===== src/rtl/div_pkg.sv =====
// Shared types and helpers for the sequential restoring divider.
package div_pkg;

  typedef enum logic [1:0] {
    IDLE = 2'd0,
    RUN  = 2'd1,
    FIX  = 2'd2,
    DONE = 2'd3
  } div_state_e;

  localparam int DIV_W_DEFAULT = 32;

  // Bits needed to count 0..w iterations inclusive.
  function automatic int cnt_width(input int w);
    return $clog2(w + 1);
  endfunction

endpackage


===== src/rtl/div_step.sv =====
// One combinational restoring-division iteration on magnitudes.
module div_step
  import div_pkg::*;
#(
  parameter int WIDTH = DIV_W_DEFAULT
) (
  input  logic [WIDTH-1:0] i_rem,
  input  logic [WIDTH-1:0] i_quo,
  input  logic [WIDTH-1:0] i_div,
  output logic [WIDTH-1:0] o_rem,
  output logic [WIDTH-1:0] o_quo
);

  logic [WIDTH:0] w_shift;
  logic [WIDTH:0] w_trial;
  logic           w_fits;

  // Remainder stays below the divisor, so the WIDTH+1-bit trial's top bit is its sign.
  assign w_shift = {i_rem, i_quo[WIDTH-1]};
  assign w_trial = w_shift - {1'b0, i_div};
  assign w_fits  = ~w_trial[WIDTH];

  assign o_rem = w_fits ? w_trial[WIDTH-1:0] : w_shift[WIDTH-1:0];
  assign o_quo = {i_quo[WIDTH-2:0], w_fits};

endmodule


===== src/rtl/restoring_div_seq.sv =====
// Multi-cycle signed/unsigned restoring divider with start/done handshake.
// Result is packed {remainder, quotient}; divide-by-zero is flagged with the result.
module restoring_div_seq
  import div_pkg::*;
#(
  parameter int WIDTH     = DIV_W_DEFAULT,
  parameter bit SIGNED_EN = 1'b1
) (
  input  logic                          i_clk,
  input  logic                          i_rst,
  input  logic                          i_start,
  input  logic                          i_signed_mode,
  input  logic [WIDTH-1:0]              i_dividend,
  input  logic [WIDTH-1:0]              i_divisor,
  output logic                          o_busy,
  output logic                          o_done,
  output logic                          o_div_by_zero,
  output logic [2*WIDTH-1:0]            o_result,
  output logic [cnt_width(WIDTH)-1:0]   o_iter_count
);

  localparam int CW = cnt_width(WIDTH);

  div_state_e       r_state, w_state_next;
  logic [WIDTH-1:0] r_rem, r_quo, r_dvs, r_dvd_raw;
  logic             r_neg_q, r_neg_r, r_zero, r_dbz;
  logic [CW-1:0]    r_iter;
  logic [2*WIDTH-1:0] r_result;

  logic             w_signed, w_dvd_neg, w_dvs_neg, w_zero_in, w_accept, w_last;
  logic [WIDTH-1:0] w_dvd_abs, w_dvs_abs, w_rem_step, w_quo_step, w_rem_fix, w_quo_fix;

  assign w_signed  = SIGNED_EN & i_signed_mode;
  assign w_dvd_neg = w_signed & i_dividend[WIDTH-1];
  assign w_dvs_neg = w_signed & i_divisor[WIDTH-1];
  // |MIN| wraps back to MIN, which is exactly 2^(WIDTH-1) read as unsigned.
  assign w_dvd_abs = w_dvd_neg ? -i_dividend : i_dividend;
  assign w_dvs_abs = w_dvs_neg ? -i_divisor : i_divisor;
  assign w_zero_in = (i_divisor == '0);
  assign w_accept  = (r_state == IDLE) && i_start;
  assign w_last    = (r_iter == CW'(WIDTH - 1));

  div_step #(.WIDTH(WIDTH)) u_step (
    .i_rem (r_rem),
    .i_quo (r_quo),
    .i_div (r_dvs),
    .o_rem (w_rem_step),
    .o_quo (w_quo_step)
  );

  assign w_quo_fix = r_neg_q ? -r_quo : r_quo;
  assign w_rem_fix = r_neg_r ? -r_rem : r_rem;

  always_ff @(posedge i_clk or posedge i_rst) begin
    if (i_rst) r_state <= IDLE;
    else       r_state <= w_state_next;
  end

  // A zero divisor skips RUN but still passes FIX, where every final result is formed.
  always_comb begin
    w_state_next = r_state;
    case (r_state)
      IDLE:    if (i_start) w_state_next = w_zero_in ? FIX : RUN;
      RUN:     if (w_last) w_state_next = FIX;
      FIX:     w_state_next = DONE;
      DONE:    w_state_next = IDLE;
      default: w_state_next = IDLE;
    endcase
  end

  always_comb begin
    o_busy = (r_state == RUN) || (r_state == FIX);
    o_done = (r_state == DONE);
  end

  always_ff @(posedge i_clk or posedge i_rst) begin
    if (i_rst) begin
      r_rem     <= '0;
      r_quo     <= '0;
      r_dvs     <= '0;
      r_dvd_raw <= '0;
      r_neg_q   <= 1'b0;
      r_neg_r   <= 1'b0;
      r_zero    <= 1'b0;
      r_dbz     <= 1'b0;
      r_iter    <= '0;
      r_result  <= '0;
    end else begin
      if (w_accept) begin
        r_rem     <= '0;
        r_quo     <= w_dvd_abs;
        r_dvs     <= w_dvs_abs;
        r_dvd_raw <= i_dividend;
        r_neg_q   <= w_dvd_neg ^ w_dvs_neg;
        r_neg_r   <= w_dvd_neg;
        r_zero    <= w_zero_in;
        r_iter    <= '0;
      end
      if (r_state == RUN) begin
        r_rem  <= w_rem_step;
        r_quo  <= w_quo_step;
        r_iter <= r_iter + CW'(1);
      end
      // Result and flag only change here, so they hold across a new start.
      if (r_state == FIX) begin
        r_dbz    <= r_zero;
        r_result <= r_zero ? {r_dvd_raw, {WIDTH{1'b1}}} : {w_rem_fix, w_quo_fix};
      end
    end
  end

  assign o_result      = r_result;
  assign o_div_by_zero = r_dbz;
  assign o_iter_count  = r_iter;

endmodule


===== config.mk =====
export PLATFORM = ihp-sg13g2
export DESIGN_NAME = restoring_div_seq
export DESIGN_NICKNAME = d
export VERILOG_FILES = /design/src/rtl/div_pkg.sv /design/src/rtl/div_step.sv /design/src/rtl/restoring_div_seq.sv
export SDC_FILE = /design/constraint.sdc
export NUM_CORES = 1
export LEC_CHECK = 0
export ABC_AREA = 1
export BUFFER_PORTS_ARGS = -buffer_cell sg13g2_buf_4
export CAP_MARGIN = 20
export CORE_ASPECT_RATIO = 1.1
export CORE_UTILIZATION = 25
export DETAILED_ROUTE_END_ITERATION = 16
export GPL_TIMING_DRIVEN = 0
export PLACE_DENSITY_LB_ADDON = 0.12
export SYNTH_ARGS = -nofsm -noshare
export SYNTH_HDL_FRONTEND = slang
export SYNTH_SLANG_ARGS = --single-unit

===== constraint.sdc =====
create_clock -name i_clk -period 6.1 [get_ports i_clk]
set_clock_uncertainty 0.05 [all_clocks]
set_input_delay 1.83 -clock i_clk [delete_from_list [all_inputs] [get_ports i_clk]]
set_output_delay 1.83 -clock i_clk [all_outputs]
set_load 0.01 [all_outputs]

Word-level counts from Yosys, hierarchy flattened --
Index checks and enable logic that the tools add are counted.
Operators by class: multiplexer cells 16, reductions and logical operators 6, shift operators 0, order comparisons 0, equal/unequal tests 6, multiply operators 0, add/sub/neg operators 6, div/mod/pow operators 0, bitwise logic cells 4
Operators with widths (count):
- two-way mux 32 bit | 9
- negation 32 bit | 4
- two-way mux 64 bit | 1
- subtractor 33 x 32 -> 33 bit | 1
- zero test 32 bit | 1
- two-way mux 6 bit | 2
- case mux 2 bit (4 select lines) | 1
- adder 6 x 1 -> 6 bit, second input constant | 1
- equality test 6 x 5 -> 1 bit, second input constant | 1
- two-way mux 2 bit | 3
- equality test 2 bit, second input constant | 2
- != test 2 bit, second input constant | 2
- AND 1 bit | 2
- equality test 2 x 1 -> 1 bit, second input constant | 1
- zero test 2 bit | 1
- AND reduction 2 bit | 1
- nonzero test 2 bit | 1
- logical AND 1 bit | 1
- logical OR 1 bit | 1
- inverter 1 bit | 1
- XOR 1 bit | 1
Storage, ports and cells: input port bits 68, memories 0, logic and storage cells 49, latch bits 0, bits in registers 204, memory bits (read-only) 0, memory bits (writable) 0, output and inout port bits 73

Depth between registers and ports, before layout --
Gate-level depths: netlist of run 1.
depth in word-level cells 4, depth in mapped cells 42, gate-level depth less buffers 40

Modules after synthesis --
From an unflattened synthesis of run 1, not the netlist that was laid out.
Second synthesis, totals: cells, all modules 1634, area total of the unflattened synthesis 22825.9 µm²
By module, submodules not included:
- restoring_div_seq | seq. area each 9993.7 µm², cells an instance 1250, area each 19284.6 µm², times used 1
- div_step | seq. area each 0.0 µm², cells an instance 384, area each 3541.3 µm², times used 1

Worst setup path before layout of run 1 --
OpenSTA, ideal clock, no wires.
path type input port to flip-flop, start input i_divisor[1], end register r_state[0], library setup time 0.122 ns, path slack 1.661 ns, arrival time 4.268 ns, buffers on the path 0, stages 28, cell sequence inv_1 > nand3b_1 > nand2b_2 > nor3_2 > nor2b_1 > nand2b_1 > nand2b_2 > nor3_2 > nor2b_2 > nand2b_2 > nor3_2 > nor2b_2 > nor2b_2 > nand2b_2 > nor3_2 > nor2b_2 > nor2b_2 > nand2b_2 > nor3_2 > nor2b_1 > nor2b_2 > nand2b_2 > nor2_2 > nand2b_2 > nor3_1 > nand2_1 > nand3_1 > nand2_1
RTL lines:
- from (decl) | RTL line restoring_div_seq.sv:14 | input logic [WIDTH-1:0] i_divisor,
- to (signal assigned) | RTL line restoring_div_seq.sv:56 | else r_state <= w_state_next;
- to (decl) | RTL line restoring_div_seq.sv:24 | div_state_e r_state, w_state_next;

==> metrics.txt, run 1 <==
slew margin rel.=0.789; grt total ovfl=0; mapped cell area=0.0224 mm^2; Max clock buf depth=3; Initial Util=0.253; clock root cell=buf_16; via count=10654; Post-Route WL=59100 um; core area=0.0882 mm^2; Clock Power Share=0.168; Pins Over Slew Limit=0; cell internal pwr=4820 uW; Clock Latency Late Sink=0.26 ns; 1st-iter DRT viols=445; cts bufs inserted=31; reg2reg end=r_rem[13]$_DFFE_PP0P_; Final Cycle Share=0.831; RePlAce Congestion=0.466; pins over their fanout limit=0; Syn Area/Cell=14.9 um^2; WHS Endpoint=r_dvd_raw[3]$_DFFE_PP0P_; worst path required time=6.19 ns; IO buf count=140; WHS Path Cells=2; CTS Hold Bufs=0; # rows=82; Via density=6.00; Tapcells=0; CP Class=input pin to register; final hold vios=0; Setup WS pre-CTS=0.802 ns; RSZ-0062 raised after global routing=no; vias in the first global route=11282; post-synthesis sequential area ratio=0.447; Peak VDD IR=3.11 mV; Cell Pwr Density=272 mW/mm^2; CP Launch Type=input pin; number of iterations in the first detailed-routing pass=6; Synth Instances=1500; Global Route Usage Sum=0.0694; sw frac=0.333; library cells used by synthesis=34; # nets final=1842; CTS tree=done; crit path max fanout=4; leakage power=3.99 uW; most used cell, CP=nand2b_2; worst-margin pin slew=0.528 ns; Chip Height=349 um; largest stage delay on the critical path=0.43 ns; post-CTS setup buffers=0; YS warnings=1; post-DP HPWL=48700 um; fmax=197 MHz; Reg clk slew, reported paths=0.03 ns; Seq cells post-synth=204; DR WL Metal3=25700 um; DRC=0; Setup Viol. Count Final=0; sequential cell fraction of total power=0.417; FF-to-FF path depth=43; area of the multi-input gates=0.0102 mm^2; Comb pwr share=0.414; DR WL/cell=33.3 um; placed cell area=0.0251 mm^2; status=finished, final reports clean; CTS H-tree depth=2; Post-DRT Antenna Nets=0; DIE AREA=0.112 mm^2; first-pass GRT wire length=86700 um; min Tclk post-route=5.07 ns; NetSw=2410 uW; worst reg2reg setup slack=2.09 ns; Worst EP arrival=5.16 ns; area growth from synthesis to layout=19.1%; number of inserted diodes=0; antenna violations before repair=0; register area=0.00999 mm^2; min-delay worst type=register to register; clock sinks=204; FILL cells=6007; Worst Setup End Kind=register; max cap viols=0; share of post-route cells with drive strength above 1=0.180; Die W=320 um; num ports=141; Metal2 wire length=32000 um; synthesized net count=1568; worst r2r src=r_quo[31]$_DFFE_PP0P_; worst hold start=r_dvd_raw[3]$_DFFE_PP0P_; largest net degree at the start of global routing=9; cts repair resizes=0; Metal4 WL post-DR=1370 um; final worst slack=1.03 ns; fin area=0.0266 mm^2; Crit-path slowest cell=nor3_1
power by group through the flow:
| stage | combinational (uW) | sequential, uW | clock (uW) |
|---|---|---|---|
| floorplan | 2020 | 2990 | 0 |
| global placement | 2900 | 3080 | 0 |
| detailed placement | 3040 | 3040 | 0 |
| CTS | 3050 | 3030 | 1230 |
| global route | 3370 | 3090 | 1280 |
| finish | 3000 | 3020 | 1220 |
synth_stat cells:
cell type	instances	share of area
nand2b_2	10	0.0065
nor2b_2	6	0.0034
dfrbpq_1	204	0.45
inv_4	2	0.00097
nor2b_1	12	0.0049
buf_4	11	0.0071
a21o_1	2	0.0011
nand3_1	49	0.020
nand4_1	1	0.00049
buf_8	26	0.027
buf_16	1	0.0020
a21oi_2	22	0.014
xor2_1	27	0.018
nor4_1	1	0.00049
nor3_2	5	0.0037
nor2_1	125	0.041
mux2_1	6	0.0049
nor2_2	15	0.0073
or2_1	1	0.00041
o21ai_1	153	0.062
inv_2	6	0.0019
inv_1	163	0.040
buf_1	49	0.016
a22oi_1	110	0.053
nand2_2	39	0.019
dlygate4sd2_1	2	0.0013
xnor2_1	118	0.077
inv_8	1	0.00081
buf_2	1	0.00041
nand2_1	203	0.066
nand3b_1	3	0.0017
nor3_1	8	0.0032
nand2b_1	29	0.012
a21oi_1	89	0.036
cell families after synthesis:
group / synth area share
AO/OA/AOI/OAI: 0.167
multiplexers: 0.00487
AND/OR/NAND/NOR: 0.189
flip-flops: 0.447
buffers and inverters: 0.0976
XOR/XNOR: 0.0942
registers in the layout, summed over array words and instances (netlist names):
name	flops
r_quo	32
o_result	64
r_neg_r	1
r_state	2
o_iter_count	6
o_div_by_zero	1
r_dvs	32
r_neg_q	1
r_dvd_raw	32
r_rem	32
r_zero	1
worst max-delay path: cells and delay by family:
kind / cells / cell delay [ns]
buf+inv: 2 / 0.14
simple gates: 27 / 3.20
cells in the final DEF, fill, tap and decap left out, types with 8 or more instances in the layout:
cell type / instances
inv_1: 163
dfrbpq_1: 204
nor2_2: 15
buf_16: 34
a21oi_2: 22
xnor2_1: 118
nand2b_1: 29
xor2_1: 27
buf_1: 150
nand2_1: 203
buf_8: 26
o21ai_1: 153
nand2b_2: 10
nor3_1: 8
nand2_2: 39
nor2b_1: 12
nand3_1: 49
a22oi_1: 110
buf_4: 151
a21oi_1: 89
nor2_1: 125
cell type report:
type	count	share of cell area
multi-input combinational	1034	0.382
sequential	204	0.375
timing repair buffer	241	0.104
clock buffer	33	0.0562
buffer	90	0.0455
inverter	172	0.0365
clock inverter	1	0.000409
through the flow:
| step | total power (uW) | TNS (ns) | hold slack (ns) | std cells | utilization |
|---|---|---|---|---|---|
| global placement | 5990 | -259.38 | 0.232 | 1640 | 0.276 |
| CTS | 7320 | 0 | 0.240 | 1775 | 0.302 |
| finish | 7230 | 0 | 0.241 | 1775 | 0.302 |
| detailed placement | 6090 | 0 | 0.236 | 1741 | 0.285 |
| global route | 7740 | 0 | 0.256 | 1775 | 0.302 |
| floorplan | 5020 | 0 | 0.218 | 1500 | - |
per-layer routing:
metal,track usage,share of wire
Metal2,0.175,0.54
Metal3,0.108,0.44
Metal4,0.000380,0.023
Metal5,0,0
worst max-delay path by stage:
stage / slack, ns / from / endpoint
finish: 1.03 / i_divisor[0] / r_state[0]$_DFFE_PP0P_
detailed placement: 0.80 / i_divisor[0] / r_state[0]$_DFFE_PP0P_
floorplan: 0.55 / i_rst / o_div_by_zero$_DFFE_PP0P_
global route: 0.74 / i_divisor[0] / r_state[0]$_DFFE_PP0P_
global placement: -1.40 / i_rst / r_dvs[4]$_DFFE_PP0P_
CTS: 1.10 / i_divisor[0] / r_state[0]$_DFFE_PP0P_
(Power assumes the default switching activity.)
==> inputs of run 2 (changes only) <==
==> constraint.sdc (replaced) <==
create_clock -name i_clk -period 4.5 [get_ports i_clk]
set_clock_uncertainty 0.05 [all_clocks]
set_input_delay 1.35 -clock i_clk [delete_from_list [all_inputs] [get_ports i_clk]]
set_output_delay 1.35 -clock i_clk [all_outputs]
set_load 0.01 [all_outputs]
==> metrics.txt, run 2 (same netlist as run 1, synthesis figures left out) <==
status=finished, final reports clean; sequential cell fraction of total power=0.417 (about the same); crit path max fanout=4 (unchanged); number of inserted diodes=0 (unchanged); min-delay worst type=register to register; share of post-route cells with drive strength above 1=0.183 (+0.00332); first-pass GRT wire length=86300 um (-0.47%); # rows=82 (unchanged); IO buf count=140 (unchanged); Reg clk slew, reported paths=0.03 ns (about the same); worst reg2reg setup slack=0.61 ns (-1.48 ns); area growth from synthesis to layout=19.5%; CTS H-tree depth=2 (unchanged); DIE AREA=0.112 mm^2 (unchanged); Comb pwr share=0.415 (about the same); number of iterations in the first detailed-routing pass=5 (-1); Initial Util=0.253 (unchanged); fmax=237 MHz; via count=10567 (-0.82%); NetSw=3270 uW (+36%); clock root cell=buf_16; most used cell, CP=nor2b_2; vias in the first global route=11256 (-0.23%); worst r2r src=r_quo[31]$_DFFE_PP0P_; number of buffers and inverters on the critical path=4 (+2); register area=0.00999 mm^2 (unchanged); num ports=141 (unchanged); clock sinks=204 (unchanged); CP Launch Type=input pin; crit-path leading delay family=simple AND/OR/NAND/NOR gates; worst hold start=r_dvd_raw[29]$_DFFE_PP0P_; Clock Latency Late Sink=0.26 ns (about the same); worst path required time=4.59 ns (-1.60 ns); CP Class=input pin to register; slew margin rel.=0.871 (+0.0816); antenna violations before repair=0 (unchanged); WHS Path Cells=2 (unchanged); Peak VDD IR=4.58 mV (+48%); commonest non-fill, non-tap cell in the layout=dfrbpq_1; max FFs per register=64 (unchanged); largest stage delay on the critical path=0.15 ns (-0.28 ns); RePlAce Congestion=0.467 (+0.32%); reg2reg end=r_rem[13]$_DFFE_PP0P_; placed insts=1741 (unchanged); Setup Viol. Count Final=0 (unchanged); commonest cells after routing, fill and taps aside=dfrbpq_1 (204), nand2_1 (202), inv_1 (162); Tapcells=0 (unchanged); WHS Endpoint=r_dvd_raw[29]$_DFFE_PP0P_; Worst EP arrival=4.31 ns (-0.85 ns); Post-DRT Antenna Nets=0 (unchanged); final std cells w/o fill=1781 (+0.34%); max cap viols=0 (unchanged); 1st-iter DRT viols=443 (-0.45%); Max clock buf depth=3 (unchanged); cell internal pwr=6540 uW (+36%); post-DP HPWL=48600 um (about the same); Levels on crit path=29 (unchanged); sw frac=0.334 (+0.000951); area of the multi-input gates=0.0102 mm^2 (+0.18%); Crit-path slowest cell=nand2b_2; min Tclk post-route=4.22 ns; pins over their fanout limit=0 (unchanged); Pins Over Slew Limit=0 (unchanged); final hold slack=0.241 ns (-0.000789 ns); RSZ-0062 raised after global routing=no; Via density=5.93 (-1.2%); cts bufs inserted=31 (unchanged); Global Route Usage Sum=0.0691 (-0.000229); FILL cells=5999 (-0.13%); Cell Pwr Density=368 mW/mm^2 (+35%); final core occ=0.303 (+0.000967); leakage power=3.99 uW (about the same); # nets final=1848 (+0.33%); Clock Power Share=0.168 (about the same); fin area=0.0267 mm^2 (+0.32%); Worst Setup End Kind=register; Post-Route WL=59000 um (about the same); worst-margin pin slew=0.323 ns (-0.205 ns); FF-to-FF path depth=43 (unchanged); DRC=0 (unchanged); CTS tree=done; final hold vios=0 (unchanged); CTS Hold Bufs=0 (unchanged); grt total ovfl=0 (unchanged); Chip Height=349 um (unchanged); core area=0.0882 mm^2 (unchanged); Die W=320 um (unchanged); placed cell area=0.0251 mm^2 (about the same); DR WL/cell=33.2 um (-0.41%); Final Cycle Share=0.937; largest net degree at the start of global routing=9 (unchanged)
-- run 2: routing by layer --
layer,vias to the layer above,routed length [um],track usage
Metal1,5642,-,-
Metal2,4790,32500,0.174
Metal3,133,25400,0.108
Metal4,2,1170,0.00141
Metal5,-,2,0
-- run 2: area by class of cell --
cell class / instances / share of cell area
Clock inverter: 1 / 0.000407
Sequential cell: 204 / 0.374
Buffer: 90 / 0.0454
Multi-Input combinational cell: 1034 / 0.382
Inverter: 172 / 0.0365
Timing Repair Buffer: 247 / 0.106
Clock buffer: 33 / 0.0560
-- run 2: how the worst max path moves through the flow --
stage,startpoint,endpoint,slack [ns]
6_report,i_divisor[0],r_zero$_DFFE_PP0P_,0.28
5_1_grt,i_divisor[0],r_state[0]$_DFFE_PP0P_,0.01
4_1_cts,i_divisor[0],r_state[0]$_DFFE_PP0P_,0.16
3_5_place_dp,i_divisor[0],r_state[0]$_DFFE_PP0P_,-0.31
3_3_place_gp,i_divisor[0],r_state[0]$_DFFE_PP0P_,-0.27
2_1_floorplan,i_divisor[1],r_state[0]$_DFFE_PP0P_,0.54
-- run 2: power groups by stage --
| stage | sequential, uW | clock (uW) | combinational, uW |
|---|---|---|---|
| global route | 4180 | 1740 | 4570 |
| detailed placement | 4120 | 0 | 4120 |
| finish | 4090 | 1650 | 4070 |
| CTS | 4110 | 1680 | 4130 |
| global placement | 4150 | 0 | 3930 |
| floorplan | 4040 | 0 | 2740 |
-- run 2: worst reg2reg max path: cells and delay by family (launching register included) --
family | cells | stage delay (ns)
AO/OA/AOI/OAI | 3 | 0.26
buffers and inverters | 5 | 0.70
AND/OR/NAND/NOR | 35 | 2.48
flip-flops | 1 | 0.28
-- run 2: timing repair --
action | CTS | global route
cloned | 0 | 0
endpoints found under the hold margin | 0 | 0
setup endpoints to repair | 2 | 8
resized for setup | 1 | 5
setup buffers | 0 | 6
pin swaps | 0 | 3
-- run 2: metrics by stage --
stage          TNS [ns]  power (uW)  setup WS, ns
5_1_grt               0       10500        0.0113
3_5_place_dp     -0.821        8240        -0.313
4_1_cts               0        9920         0.158
6_report              0        9820         0.283
2_1_floorplan         0        6780         0.541
3_3_place_gp     -0.736        8080        -0.274
==> inputs of run 3 (changes only) <==
--- a/config.mk
+++ b/config.mk
@@ -10,6 +10,8 @@
 export CAP_MARGIN = 20
 export CORE_ASPECT_RATIO = 1.1
 export CORE_UTILIZATION = 25
+export CTS_BUF_LIST = sg13g2_buf_8
+export CTS_CLUSTER_DIAMETER = 30
 export DETAILED_ROUTE_END_ITERATION = 16
 export GPL_TIMING_DRIVEN = 0
 export PLACE_DENSITY_LB_ADDON = 0.12
==> metrics.txt, run 3 (same netlist as run 1, synthesis figures left out) <==
FF-to-FF path depth=43 (unchanged); FILL cells=5998 (-0.017%); Reg clk slew, reported paths=0.02 ns (about the same); min Tclk post-route=4.19 ns (-0.0278 ns); Worst EP arrival=4.35 ns (+0.04 ns); Worst Setup End Kind=register; max FFs per register=64 (unchanged); Global Route Usage Sum=0.0701 (+0.000965); vias in the first global route=11470 (+1.9%); core area=0.0882 mm^2 (unchanged); DR WL Metal3=25300 um (-0.27%); clock sinks=204 (unchanged); RePlAce Congestion=0.467 (unchanged); Metal2 wire length=33100 um (+1.7%); Metal4 WL post-DR=985 um (-16%); post-DP HPWL=48600 um (unchanged); placed cell area=0.0251 mm^2 (unchanged); Levels on crit path=29 (unchanged); 1st-iter DRT viols=453 (+2.3%); number of iterations in the first detailed-routing pass=5 (unchanged); violated checks=max-fanout violations; Post-DRT Antenna Nets=0 (unchanged); fmax=239 MHz (+0.66%); Peak VDD IR=5.62 mV (+23%); WHS Path Cells=2 (unchanged); commonest cells after routing, fill and taps aside=dfrbpq_1 (204), nand2_1 (202), inv_1 (174); final worst slack=0.311 ns (+0.0278 ns); Setup WS pre-CTS=-0.313 ns (unchanged); # rows=82 (unchanged); Tapcells=0 (unchanged); Initial Util=0.253 (unchanged); first-pass GRT wire length=86900 um (+0.69%); number of buffers and inverters on the critical path=4 (unchanged); grt total ovfl=0 (unchanged); cts bufs inserted=80 (+160%); largest stage delay on the critical path=0.15 ns (about the same); area growth from synthesis to layout=23.0%; IO buf count=140 (unchanged); final hold vios=0 (unchanged); min-delay worst type=register to register; DRC=0 (unchanged); clock root cell=buf_8; pins over their fanout limit=1 (+1); crit-path leading delay family=simple AND/OR/NAND/NOR gates; number of inserted diodes=0 (unchanged); worst path required time=4.66 ns (+0.07 ns); Clock Latency Late Sink=0.34 ns (+0.08 ns); num ports=141 (unchanged); CTS H-tree depth=4 (+2); crit path max fanout=4 (unchanged); antenna violations before repair=0 (unchanged); share of post-route cells with drive strength above 1=0.213 (+0.0302); CTS tree=done; DR WL/cell=31.9 um (-3.9%); leakage power=3.95 uW (-1.0%); slew margin rel.=0.864 (-0.00663); final core occ=0.312 (+0.00886); Die W=320 um (unchanged); CP Class=input pin to register; setup_tns=0 ns (unchanged); CTS Hold Bufs=0 (unchanged); commonest non-fill, non-tap cell in the layout=dfrbpq_1; # nets final=1894 (+2.5%); Cell Pwr Density=377 mW/mm^2 (+2.5%); worst-margin pin slew=0.340 ns (+0.0166 ns); Setup Viol. Count Final=0 (unchanged); Post-Route WL=59300 um (+0.49%); CP Launch Type=input pin; largest net degree at the start of global routing=17 (+8); via count=10823 (+2.4%); max cap viols=0 (unchanged); Final Cycle Share=0.931 (-0.00618); Via density=5.81 (-2.0%); Crit-path slowest cell=nand2b_2; DIE AREA=0.112 mm^2 (unchanged); fin area=0.0275 mm^2 (+2.9%); Pins Over Slew Limit=0 (unchanged); status=finished, violations left; Chip Height=349 um (unchanged); Max clock buf depth=3 (unchanged)
==> run 3: changes by cell type in the layout (fill, tap and decap cells not counted) <==
cell     delta
buf_8      +90
buf_16     -33
inv_2      +13
inv_1      +12
buf_1       -3
inv_4       +2
nor2b_1     +1
nor2b_2     -1
==> run 3: layout make-up <==
type	instances	area, um^2	share of cell area
Sequential cell	204	9990	0.363
Inverter	172	973	0.0354
Clock buffer	90	2120	0.0772
Buffer	90	1210	0.0441
Clock inverter	28	196	0.00713
Timing Repair Buffer	244	2810	0.102
Multi-Input combinational cell	1034	10200	0.371
==> run 3: report_power, final <==
part	total [uW]	internal [uW]	switching, uW
sequential	4090	3670	430
combinational	4070	1810	2260
clock	2190	1490	698
total	10400	6960	3390
==> run 3: repair_timing <==
item / 4_1_cts / 5_1_grt
setup buffers: 0 / 3
gates resized for setup: 0 / 4
setup endpoints to repair: 0 / 5
==> run 3: worst paths after layout <==
kind / start / to / slack, ns
max in group asynchronous: i_rst / r_dvd_raw[22]$_DFFE_PP0P_ / 1.95
setup reg to reg: r_quo[31]$_DFFE_PP0P_ / r_rem[1]$_DFFE_PP0P_ / 0.62
setup / recovery: i_divisor[0] / r_zero$_DFFE_PP0P_ / 0.31
hold reg to reg: r_dvd_raw[3]$_DFFE_PP0P_ / r_dvd_raw[3]$_DFFE_PP0P_ / 0.24
min in group asynchronous: i_rst / r_rem[7]$_DFFE_PP0P_ / 1.63
hold / removal: r_dvd_raw[3]$_DFFE_PP0P_ / r_dvd_raw[3]$_DFFE_PP0P_ / 0.24
==> run 3: worst min-delay path: stages (launching register included) <==
cell and delay [ns]:
dfrbpq_1 0.17, nand2_1 0.04, o21ai_1 0.04
==> run 3: metrics by stage <==
step | hold slack [ns] | power, uW | std cells
floorplan | 0.218 | 6780 | 1500
global placement | 0.231 | 8080 | 1640
global route | 0.255 | 11100 | 1862
detailed placement | 0.234 | 8240 | 1741
finish | 0.243 | 10400 | 1862
CTS | 0.246 | 10500 | 1859
==> run 3: per-layer routing <==
metal,global-route usage,vias to the layer above,share of wire
Metal2,0.179,4919,0.56
Metal5,0,-,0
Metal1,-,5792,-
Metal3,0.108,112,0.43
Metal4,0,0,0.017
